`src/rtl/delay_scheduler_if.sv`:
```
// ---------------------------------------------------------------------------
// delay_scheduler_if
//
// Purpose:
//   Groups the requester-facing signals of delay_scheduler into a single
//   bundle. The requesters (game-control FSMs) sit on the master side and
//   the scheduler sits on the slave side.
//
// Signals:
//   req        N_REQ         level request per requester
//   dur        N_REQ*WIDTH   delay length, requester i at [i*WIDTH +: WIDTH]
//   grant      N_REQ         one-hot, high while a requester owns the counter
//   done       N_REQ         one-cycle pulse when the owner's delay expires
//   busy       1             scheduler is not idle
//   active_id  IDW           index of the current owner, 0 when idle
//   remaining  WIDTH         current counter value, 0 when idle
//   abort      1             only present when DELAY_SCHED_ABORT_EN is defined;
//                            cancels the delay currently being counted
//
// Modports:
//   master  requester side (drives req/dur/abort)
//   slave   scheduler side (drives grant/done/busy/active_id/remaining)
// ---------------------------------------------------------------------------
interface delay_scheduler_if #(
  parameter int N_REQ = 4,
  parameter int WIDTH = 8,
  parameter int IDW   = 2
);

  logic [N_REQ-1:0]       req;
  logic [N_REQ*WIDTH-1:0] dur;
  logic [N_REQ-1:0]       grant;
  logic [N_REQ-1:0]       done;
  logic                   busy;
  logic [IDW-1:0]         active_id;
  logic [WIDTH-1:0]       remaining;
`ifdef DELAY_SCHED_ABORT_EN
  logic                   abort;
`endif

  modport master (
    output req,
    output dur,
    input  grant,
    input  done,
    input  busy,
    input  active_id,
    input  remaining
`ifdef DELAY_SCHED_ABORT_EN
    ,
    output abort
`endif
  );

  modport slave (
    input  req,
    input  dur,
    output grant,
    output done,
    output busy,
    output active_id,
    output remaining
`ifdef DELAY_SCHED_ABORT_EN
    ,
    input  abort
`endif
  );

endinterface

```
`src/rtl/delay_scheduler.sv`:
```
// ---------------------------------------------------------------------------
// delay_scheduler
//
// Purpose:
//   Shares one timed-delay counter among N_REQ requesters (game-phase
//   timers, LED/display hold timers, ...). A requester raises its level
//   request together with a delay length. The scheduler grants one requester
//   at a time, using round-robin arbitration, and loads the shared counter
//   with that requester's delay. It counts the delay down to zero and then
//   pulses the owner's done line for one cycle.
//
// Parameters:
//   N_REQ  number of requesters (2..8)
//   WIDTH  delay length / counter width in bits
//   IDW    width of active_id, must be >= clog2(N_REQ)
//
// Ports:
//   clk    system clock, rising edge
//   reset  asynchronous, active-low reset
//   bus    delay_scheduler_if.slave (req, dur, grant, done, busy,
//          active_id, remaining, and optionally abort)
//
// Configuration:
//   DELAY_SCHED_ABORT_EN  when defined, bus.abort cancels a delay that is
//                         being counted. The owner gets no done pulse.
//
// Timing (G = first cycle grant is high, d = sampled delay):
//   grant is high for d+2 cycles and done pulses in cycle G+d+1. There is
//   always at least one idle cycle between two grants.
// ---------------------------------------------------------------------------
module delay_scheduler #(
  parameter int N_REQ = 4,
  parameter int WIDTH = 8,
  parameter int IDW   = 2
) (
  input  logic               clk,
  input  logic               reset,
  delay_scheduler_if.slave   bus
);

  typedef enum logic [1:0] {
    IDLE  = 2'd0,
    COUNT = 2'd1,
    DONE  = 2'd2
  } state_t;

  state_t            state;
  logic [N_REQ-1:0]  grant_q;
  logic [N_REQ-1:0]  done_q;
  logic              busy_q;
  logic [IDW-1:0]    active_id_q;
  logic [WIDTH-1:0]  remaining_q;
  logic [IDW-1:0]    rr_ptr;

  logic              win_found;
  logic [IDW-1:0]    win_id;
  logic [N_REQ-1:0]  win_onehot;
  logic [WIDTH-1:0]  win_dur;
  logic [IDW-1:0]    next_ptr;

  logic              hi_found;
  logic [IDW-1:0]    hi_id;
  logic              lo_found;
  logic [IDW-1:0]    lo_id;

  logic              abort_req;

  // Round-robin pick. The search runs in two passes. The "hi" pass looks only
  // at requesters at or above rr_ptr. The "lo" pass looks at all of them, so
  // it covers the wrap-around case. Both passes scan downward so that the
  // lowest matching index wins. The hi result takes priority, which gives a
  // search that starts at rr_ptr and wraps modulo N_REQ.
  always_comb begin
    hi_found = 1'b0;
    hi_id    = '0;
    lo_found = 1'b0;
    lo_id    = '0;
    for (int i = N_REQ - 1; i >= 0; i--) begin
      if (bus.req[i]) begin
        lo_found = 1'b1;
        lo_id    = IDW'(i);
        if (IDW'(i) >= rr_ptr) begin
          hi_found = 1'b1;
          hi_id    = IDW'(i);
        end
      end
    end
    win_found = hi_found | lo_found;
    win_id    = hi_found ? hi_id : lo_id;
  end

  // Decode the winner into a one-hot grant vector. Also select its delay
  // slice here, so the sequential block only deals with plain vectors.
  always_comb begin
    win_onehot = '0;
    win_dur    = '0;
    for (int i = 0; i < N_REQ; i++) begin
      if (IDW'(i) == win_id) begin
        win_onehot[i] = 1'b1;
        win_dur       = bus.dur[i*WIDTH +: WIDTH];
      end
    end
  end

  // The pointer moves to the slot just past the winner. A requester that is
  // still holding its request after being served therefore goes behind
  // every other pending requester.
  always_comb begin
    next_ptr = '0;
    if (win_id != IDW'(N_REQ - 1)) begin
      next_ptr = win_id + 1'b1;
    end
  end

`ifdef DELAY_SCHED_ABORT_EN
  assign abort_req = bus.abort;
`else
  assign abort_req = 1'b0;
`endif

  // Main scheduler FSM. All outputs are registered here.
  // IDLE:  wait for any request, then latch the winner and its delay.
  // COUNT: decrement until zero. The owner's req/dur are not looked at, so
  //        dropping req or changing dur mid-delay has no effect.
  // DONE:  a single cycle in which done is pulsed while grant is still held.
  // An asynchronous reset drops everything with no done pulse.
  always_ff @(posedge clk or negedge reset) begin
    if (!reset) begin
      state       <= IDLE;
      grant_q     <= '0;
      done_q      <= '0;
      busy_q      <= 1'b0;
      active_id_q <= '0;
      remaining_q <= '0;
      rr_ptr      <= '0;
    end else begin
      case (state)
        IDLE: begin
          done_q <= '0;
          if (win_found) begin
            state       <= COUNT;
            grant_q     <= win_onehot;
            busy_q      <= 1'b1;
            active_id_q <= win_id;
            remaining_q <= win_dur;
            rr_ptr      <= next_ptr;
          end
        end

        COUNT: begin
          if (abort_req) begin
            state       <= IDLE;
            grant_q     <= '0;
            done_q      <= '0;
            busy_q      <= 1'b0;
            active_id_q <= '0;
            remaining_q <= '0;
          end else if (remaining_q == '0) begin
            state  <= DONE;
            done_q <= grant_q;
          end else begin
            remaining_q <= remaining_q - 1'b1;
          end
        end

        DONE: begin
          state       <= IDLE;
          grant_q     <= '0;
          done_q      <= '0;
          busy_q      <= 1'b0;
          active_id_q <= '0;
          remaining_q <= '0;
        end

        default: begin
          state       <= IDLE;
          grant_q     <= '0;
          done_q      <= '0;
          busy_q      <= 1'b0;
          active_id_q <= '0;
          remaining_q <= '0;
        end
      endcase
    end
  end

  assign bus.grant     = grant_q;
  assign bus.done      = done_q;
  assign bus.busy      = busy_q;
  assign bus.active_id = active_id_q;
  assign bus.remaining = remaining_q;

endmodule
```
`src/flat_wrapper.sv`:
```
// flat-port wrapper written by rule: the top's interface ports become plain ports
module delay_scheduler_flat 
#(
  parameter int N_REQ = 4,
  parameter int WIDTH = 8,
  parameter int IDW   = 2
)
  (clk, reset, bus_req, bus_dur, bus_grant, bus_done, bus_busy, bus_active_id, bus_remaining);
  delay_scheduler_if #(.N_REQ(N_REQ), .WIDTH(WIDTH), .IDW(IDW)) bus_i ();
  input  logic clk;
  input  logic reset;
  input wire logic [$bits(bus_i.req)-1:0] bus_req;
  input wire logic [$bits(bus_i.dur)-1:0] bus_dur;
  output wire logic [$bits(bus_i.grant)-1:0] bus_grant;
  output wire logic [$bits(bus_i.done)-1:0] bus_done;
  output wire logic [$bits(bus_i.busy)-1:0] bus_busy;
  output wire logic [$bits(bus_i.active_id)-1:0] bus_active_id;
  output wire logic [$bits(bus_i.remaining)-1:0] bus_remaining;
  assign bus_i.req = bus_req;
  assign bus_i.dur = bus_dur;
  assign bus_grant = bus_i.grant;
  assign bus_done = bus_i.done;
  assign bus_busy = bus_i.busy;
  assign bus_active_id = bus_i.active_id;
  assign bus_remaining = bus_i.remaining;
  delay_scheduler #(.N_REQ(N_REQ), .WIDTH(WIDTH), .IDW(IDW)) u_core (.clk(clk), .reset(reset), .bus(bus_i));
endmodule
```
`config.mk`:
```
export PLATFORM = ihp-sg13g2
export DESIGN_NAME = delay_scheduler_flat
export DESIGN_NICKNAME = d
export VERILOG_FILES = /design/src/rtl/delay_scheduler_if.sv /design/src/rtl/delay_scheduler.sv /design/src/flat_wrapper.sv
export SDC_FILE = /design/constraint.sdc
export NUM_CORES = 1
export LEC_CHECK = 0
export BUFFER_PORTS_ARGS = -buffer_cell sg13g2_buf_2
export CORE_AREA = 35 35 112 115
export DETAILED_ROUTE_END_ITERATION = 16
export DIE_AREA = 0 0 147 150
export PLACE_DENSITY = 0.79
export SLEW_MARGIN = 40
export SYNTH_ARGS = -nofsm -noshare
export SYNTH_HDL_FRONTEND = slang
export SYNTH_SLANG_ARGS = --single-unit
```
`constraint.sdc`:
```
create_clock -name clk -period 1.5 [get_ports clk]
set_clock_uncertainty 0.1 [all_clocks]
set_input_delay 0.225 -clock clk [delete_from_list [all_inputs] [get_ports clk]]
set_output_delay 0.225 -clock clk [all_outputs]
set_load 0.005 [all_outputs]
```
==> results.md, run 1 <==
- Distinct cell type count after synthesis: 32
- Routed WL: 7.18 mm
- Synth Flop Type: dfrbpq_1
- Number of port buffers: 56
- Leakage: 151 nW
- GRT Total Usage: 4.31%
- Final hold vios: 0
- Clk sinks: 23
- CP Launch Type: register
- Fin crit share: 86.8%
- Tapcells: 0
- Clock Latency Late Sink: 190 ps
- Final setup TNS: 0 ps
- Synthesized cell area: 2990 sq um
- Flop pwr share: between 50% and 60%
- # hold bufs at CTS: 0
- Crit Path Class: register to register
- CTS buffer count: 5
- Antenna fix cells: 0
- DRC: 0
- DRT Metal2 WL: 3.64 mm
- Critical path's slowest cell: dfrbpq_1
- Crit-path max cell delay: 240 ps
- F_max: 768 MHz
- Worst hold path type: input pin to asynchronous set/reset pin
- Post-CTS sizing: 0
- Grt ovf: 0
- Worst EP arrival: 1270 ps
- H-tree depth: 2
- CTS root buffer: buf_4
- Core area: 5810 sq um
- Fin. max-slew vios: 0
- Drt via density: 5.72
- Fillcell total: 337
- Final setup vio count: 0
- DR WL Metal4: 72 microns
- Maximum VDD drop: roughly 4.6 mV
- Die width: roughly 150 microns
- CTS Buffer Depth: 2
- Ys Warns: 1
- RSZ-0062 raised after global routing: false
- Yosys top cell by area: dfrbpq_1
- Largest net degree at the start of global routing: 9
- Fin Hold WS: 158 ps
- Register area: 1130 sq um
- Vias after detailed routing: 1625
- Max-cap violations: 0
- P&R area growth vs syn: 21.7%
- Syn nets: 252
- 1st-pass router iterations: 4
- Comb pwr share: 39.6%
- Vias in the first global route: 1667
- Run status: complete, no violations
- Area of the multi-input gates: 1620 sq um
- Largest cells by area after synthesis: dfrbpq_1 38%, a21oi_1 7.9%, o21ai_1 6.7%
- Die ar.: ~22000 sq um
- Die Ht: 150 microns
- I/O pin cnt: 57
- Flops & latches, synth: 23
- Row count: 20
- Drt wl/cell: about 25 microns
- CTS tree: done
- Initial Utilization: 51.6%
- Antenna violations before repair: 0
- GPL Wtd Cong: between 0.5 and 0.6
- Area share of the largest cell type after synthesis: 37.6%
- Metal3 WL: 3.47 mm
- Crit path cell chain: nor2b_1, a22oi_1, buf_2, nand3_1, a221oi_1, or3_1
- Switching share of power: 31.1%
- CP max FO: 8
- Final #Nets: about 320
- Fraction of layout cells with a size suffix above 1: a little over a quarter
- Pin slew with the least headroom to its limit: 310 ps
- First-pass GRT wire length: approximately 11 mm
- Clk pwr share: 9.6%
- Worst EP required: 1470 ps
- Slew HR: 87.6%
- Post-layout min period: 1300 ps
- Pwr Density: about 700 nW/um^2
- Sequential fraction of the synthesis area: 37.6%
- DP HPWL: about 6.2 mm
- Top Layer Used: Metal4
- Max-fanout violation count: 0
- Setup repair bufs after CTS: 0
- Initial DRC count: 75
- Post-route ant nets: 0
- Int Power: 1.77 mW
- Syn_area_per_cell: 14.0 sq um
- Setup crit end kind: register
- Switching power: a little under 0.8 mW
- Clock transition at path regs: around 40 ps
- Cells after Synth: about 210
-- metal layers --
| metal | vias to the layer above | GRT usage [%] |
|---|---|---|
| Metal3 | 14 | 7.58 |
| Metal5 | - | 0 |
| Metal4 | 0 | 0 |
| Metal2 | 700 | 9.88 |
| Metal1 | 911 | - |
-- synth_stat cells, types with 4 or more instances --
cell type,number
a21oi_1,26
a221oi_1,6
a22oi_1,4
and3_1,11
buf_2,8
dfrbpq_1,23
inv_1,23
mux2_1,4
nand2_1,11
nand2b_1,5
nand3_1,16
nor2_1,9
nor2b_1,9
nor3_1,6
o21ai_1,22
or3_1,4
-- logic make-up after synthesis --
family,count (synthesis),synth area share [%]
flops,23,37.6
mux,5,3.70
xor+xnor,1,0.485
buf+inv,35,8.12
simple gates,91,30.7
compound gates,59,19.3
-- flip-flops by register name, indices dropped and copies added, names as in the netlist --
| signal | count |
|---|---|
| u_core.bus.active_id | 2 |
| u_core.bus.remaining | 8 |
| u_core.rr_ptr | 2 |
| u_core.bus.done | 4 |
| u_core.bus.grant | 4 |
| u_core.bus.busy | 1 |
| u_core.state | 2 |
-- path summary, 6_finish.rpt --
kind	slack, ps	cells past startpoint	start	end
max in group asynchronous	840	2	reset	u_core.bus.remaining[3]$_DFFE_PN0P_
worst max register to register	200	6	u_core.rr_ptr[1]$_DFFE_PN0P_	u_core.bus.remaining[0]$_DFFE_PN0P_
worst max-delay path	200	6	u_core.rr_ptr[1]$_DFFE_PN0P_	u_core.bus.remaining[0]$_DFFE_PN0P_
worst min-delay path	160	1	reset	u_core.bus.done[0]$_DFFE_PN0P_
min in group clk	190	2	u_core.bus.busy$_DFFE_PN0P_	u_core.bus.busy$_DFFE_PN0P_
worst min register to register	190	2	u_core.bus.busy$_DFFE_PN0P_	u_core.bus.busy$_DFFE_PN0P_
-- final cells by class --
type | instances | share of cell area, %
clock buffer | 5 | 1.99
clock inverter | 1 | 0.149
inverter | 23 | 3.44
multi-input combinational | 156 | 44.6
sequential | 23 | 30.9
timing repair buffer | 76 | 18.9
-- worst max-delay path: cells and delay by family (launching register included) --
family,cells,cell delay [ps]
AO/OA/AOI/OAI,2,320
buffers and inverters,1,190
flip-flops,1,240
AND/OR/NAND/NOR,3,330
-- cell usage in the layout, fill, tap and decap left out, types with 6 or more instances in the layout --
cell type	instances
nand2_1	11
inv_1	24
a21oi_1	26
a221oi_1	6
o21ai_1	22
buf_2	58
dfrbpq_1	23
nor2_1	9
and3_1	11
nor2b_1	9
nand3_1	16
nor3_1	6
buf_1	16
-- power by group through the flow --
| stage | Clock (mW) | Combinational (mW) | Sequential [mW] |
|---|---|---|---|
| after detailed placement | 0 | 1.03 | 1.31 |
| after floorplan | 0 | 0.699 | 1.27 |
| final | 0.246 | 1.02 | 1.30 |
| after global routing | 0.275 | 1.13 | 1.32 |
| after CTS | 0.254 | 1.03 | 1.30 |
| after global placement | 0 | 1.01 | 1.30 |
-- through the flow --
step,cells,utilization [%],setup slack (ps),power (mW),area (sq um)
after floorplan,214,-,369,1.97,2990
after global placement,278,61.4,172,2.32,3570
after detailed placement,278,61.4,164,2.34,3570
after CTS,284,62.7,224,2.59,3640
after global routing,284,62.7,134,2.73,3640
final,284,62.7,197,2.56,3640
Power figures use the tool's default switching activity.
==> inputs of run 2 (changes only) <==
- BUFFER_PORTS_ARGS: -buffer_cell sg13g2_buf_2 -> unset
- CORE_AREA: 35 35 112 115 -> 35 35 105 108
- DIE_AREA: 0 0 147 150 -> 0 0 140 143
- DONT_BUFFER_PORTS: unset -> 1
- PLACE_DENSITY: 0.79 -> 0.8
- SLEW_MARGIN: 40 -> 0
==> run 2 against run 1 <==
  * Critical path depth rose by 1
  * Global-route usage grew 0.42 points
  * Core utilization increased by 2.3 points
  * Cell area shrank 15%
  * Die area is 9.2% lower
  * Fmax shrank 3.6%
  * Cell count shrank 21%
  * Via count shrank 2.7%
  * Worst hold slack got worse by 130 ps
  * Sequential share of layout area is 5.6 points higher
  * Critical endpoint is now u_core.bus.remaining[1]$_DFFE_PN0P_
  * Largest power group unchanged
==> results.md, run 2 (same netlist as run 1, synthesis figures left out) <==
- CTS tree: done (unchanged)
- DP HPWL: 6.00 mm (was 6.21 mm)
- DR WL Metal4: 334 microns (was 72 microns)
- Post-layout min period: 1350 ps (was 1300 ps)
- Run status: complete, no violations (unchanged)
- Commonest non-fill, non-tap cell in the layout: a21oi_1 (was buf_2)
- Cell Area, Placed: 3000 sq um (was 3570 sq um)
- Crit-path max cell delay: 240 ps (about the same)
- Post-route design area: 3080 sq um (was 3640 sq um)
- DRT Metal2 WL: 3.36 mm (was 3.64 mm)
- Die Ht: 143 microns (was 150 microns)
- Commonest non-fill, non-tap cells in the layout: 26 x a21oi_1, 24 x inv_1, 23 x dfrbpq_1 (was 58 x buf_2, 26 x a21oi_1, 24 x inv_1)
- H-tree depth: 2 (unchanged)
- Vias after detailed routing: 1581 (was 1625)
- Max-cap violations: 0 (unchanged)
- Largest net degree at the start of global routing: 24 (was 9)
- Vias in the first global route: 1460 (was 1667)
- Worst hold path type: input pin to asynchronous set/reset pin (unchanged)
- Die width: 140 microns (was 147 microns)
- Clock Latency Late Sink: 190 ps (about the same)
- Critical path's slowest cell: dfrbpq_1 (unchanged)
- WP buf/inv: 2 (was 1)
- Final setup vio count: 0 (unchanged)
- Post-CTS sizing: 0 (unchanged)
- Antenna violations before repair: 0 (unchanged)
- CP max FO: 8 (unchanged)
- Final #Nets: 262 (was 323)
- Die ar.: 20000 sq um (was 22100 sq um)
- Routed WL: 7.14 mm (was 7.18 mm)
- Drt via density: 7.09 (was 5.72)
- Fillcell total: 239 (was 337)
- RR Startpoint: u_core.rr_ptr[0]$_DFFE_PN0P_ (was u_core.rr_ptr[1]$_DFFE_PN0P_)
- Initial DRC count: 148 (was 75)
- Metal3 WL: 3.45 mm (was 3.47 mm)
- R2r setup slk: 150 ps (was 200 ps)
- Crit Path Class: register to register (unchanged)
- Tapcells: 0 (unchanged)
- Slew HR: 84.2% (was 87.6%)
- Worst EP required: 1470 ps (about the same)
- Clk pwr share: 10.5% (was 9.6%)
- Setup repair bufs after CTS: 0 (unchanged)
- DRC: 0 (unchanged)
- Max reg flops: 8 (unchanged)
- Core area: 4740 sq um (was 5810 sq um)
- F_max: 740 MHz (was 768 MHz)
- CTS buffer count: 5 (unchanged)
- P&R area growth vs syn: 2.97% (was 21.7%)
- Final hold vios: 0 (unchanged)
- Number of port buffers: 0 (was 56)
- Grt ovf: 0 (unchanged)
- Switching share of power: 32.3% (was 31.1%)
- Post-route ant nets: 0 (unchanged)
- Antenna fix cells: 0 (unchanged)
- Crit path from: u_core.rr_ptr[0]$_DFFE_PN0P_ (was u_core.rr_ptr[1]$_DFFE_PN0P_)
- Initial Utilization: 63.2% (was 51.6%)
- Crit path cell chain: nor2b_1, a221oi_1, buf_2, buf_1, a21oi_1, o21ai_1, nand3_1 (was nor2b_1, a22oi_1, buf_2, nand3_1, a221oi_1, or3_1)
- Final setup TNS: 0 ps (unchanged)
- Pin slew with the least headroom to its limit: 396 ps (was 310 ps)
- Fraction of layout cells with a size suffix above 1: 7.62% (was 26.1%)
- GPL Wtd Cong: 0.560 (was 0.528)
- First-pass GRT wire length: 10.4 mm (was 10.7 mm)
- Row count: 18 (was 20)
- Clk sinks: 23 (unchanged)
- Clock transition at path regs: 50 ps (was 40 ps)
- Setup crit end kind: register (unchanged)
- Maximum VDD drop: 9.14 mV (was 4.59 mV)
- 1st-pass router iterations: 4 (unchanged)
- GRT Total Usage: 4.73% (was 4.31%)
- Max-fanout violation count: 0 (unchanged)
- Leakage: 118 nW (was 151 nW)
- Pwr Density: 787 nW/um^2 (was 703 nW/um^2)
- CP Launch Type: register (unchanged)
- Drt wl/cell: 32.0 microns (was 25.3 microns)
- Comb pwr share: 34.3% (was 39.6%)
- Fin crit share: 90.1% (was 86.8%)
- CTS Buffer Depth: 2 (unchanged)
- Crit path max-delay family: compound AO/OA/AOI/OAI gates (was simple AND/OR/NAND/NOR gates)
- Switching power: 0.783 mW (was 0.796 mW)
- Fin. max-slew vios: 0 (unchanged)
- Int Power: 1.64 mW (was 1.77 mW)
- CTS root buffer: buf_4 (unchanged)
- # hold bufs at CTS: 0 (unchanged)
- Worst EP arrival: 1320 ps (was 1270 ps)
- Flop pwr share: 55.2% (was 50.8%)
- I/O pin cnt: 57 (unchanged)
- RSZ-0062 raised after global routing: false (unchanged)
## run 2: cell types whose count changed in the layout (fill, tap and decap cells not counted), sizes merged
cell / delta
buf: -61
## run 2: worst register-to-register path: stages, from the launching register on
cell,delay (ps)
dfrbpq_1,240
nor2b_1,90
a221oi_1,210
buf_2,170
buf_1,140
a21oi_1,110
o21ai_1,110
nand3_1,70
## run 2: layer usage
| layer | vias to the layer above | GRT usage [%] | part of all wire, % |
|---|---|---|---|
| Metal1 | 792 | - | - |
| Metal2 | 715 | 11.1 | 47 |
| Metal3 | 74 | 8.00 | 48 |
| Metal4 | 0 | 0.182 | 4.7 |
| Metal5 | - | 0 | 0 |
## run 2: final timing paths
kind / end / cells after the start
hold / removal: u_core.rr_ptr[1]$_DFFE_PN0P_ / 0
max in group asynchronous: u_core.bus.remaining[3]$_DFFE_PN0P_ / 0
setup reg to reg: u_core.bus.remaining[1]$_DFFE_PN0P_ / 7
min in group clk: u_core.bus.remaining[4]$_DFFE_PN0P_ / 4
setup / recovery: u_core.bus.remaining[1]$_DFFE_PN0P_ / 7
hold reg to reg: u_core.bus.busy$_DFFE_PN0P_ / 2
## run 2: metrics by stage
step                      hold slack [ps]  total power [mW]  utilization, %  setup slack (ps)  instances
after floorplan                       177              1.97               -               369        214
after global placement                215              2.14            63.4               226        217
after detailed placement              221              2.19            63.4               191        217
after CTS                            37.3              2.44            65.1               172        223
after global routing                 36.3              2.57            65.1              31.4        223
final                                30.8              2.43            65.1               148        223
## run 2: power by group through the flow
stage          Sequential, mW  Clock (mW)  Combinational, mW
2_1_floorplan            1.27           0              0.699
3_3_place_gp             1.36           0              0.781
3_5_place_dp             1.37           0              0.821
4_1_cts                  1.36       0.257              0.824
5_1_grt                  1.38       0.276              0.922
6_report                 1.34       0.254              0.833
## run 2: area by class of cell
cell class	count	area, sq um	area share (%)
clock inverters	1	5.44	0.177
inverters	23	125	4.06
multi-input cells	156	1620	52.7
flip-flops and latches	23	1130	36.6
clock buffers	5	72.6	2.35
repair buffers	15	129	4.18
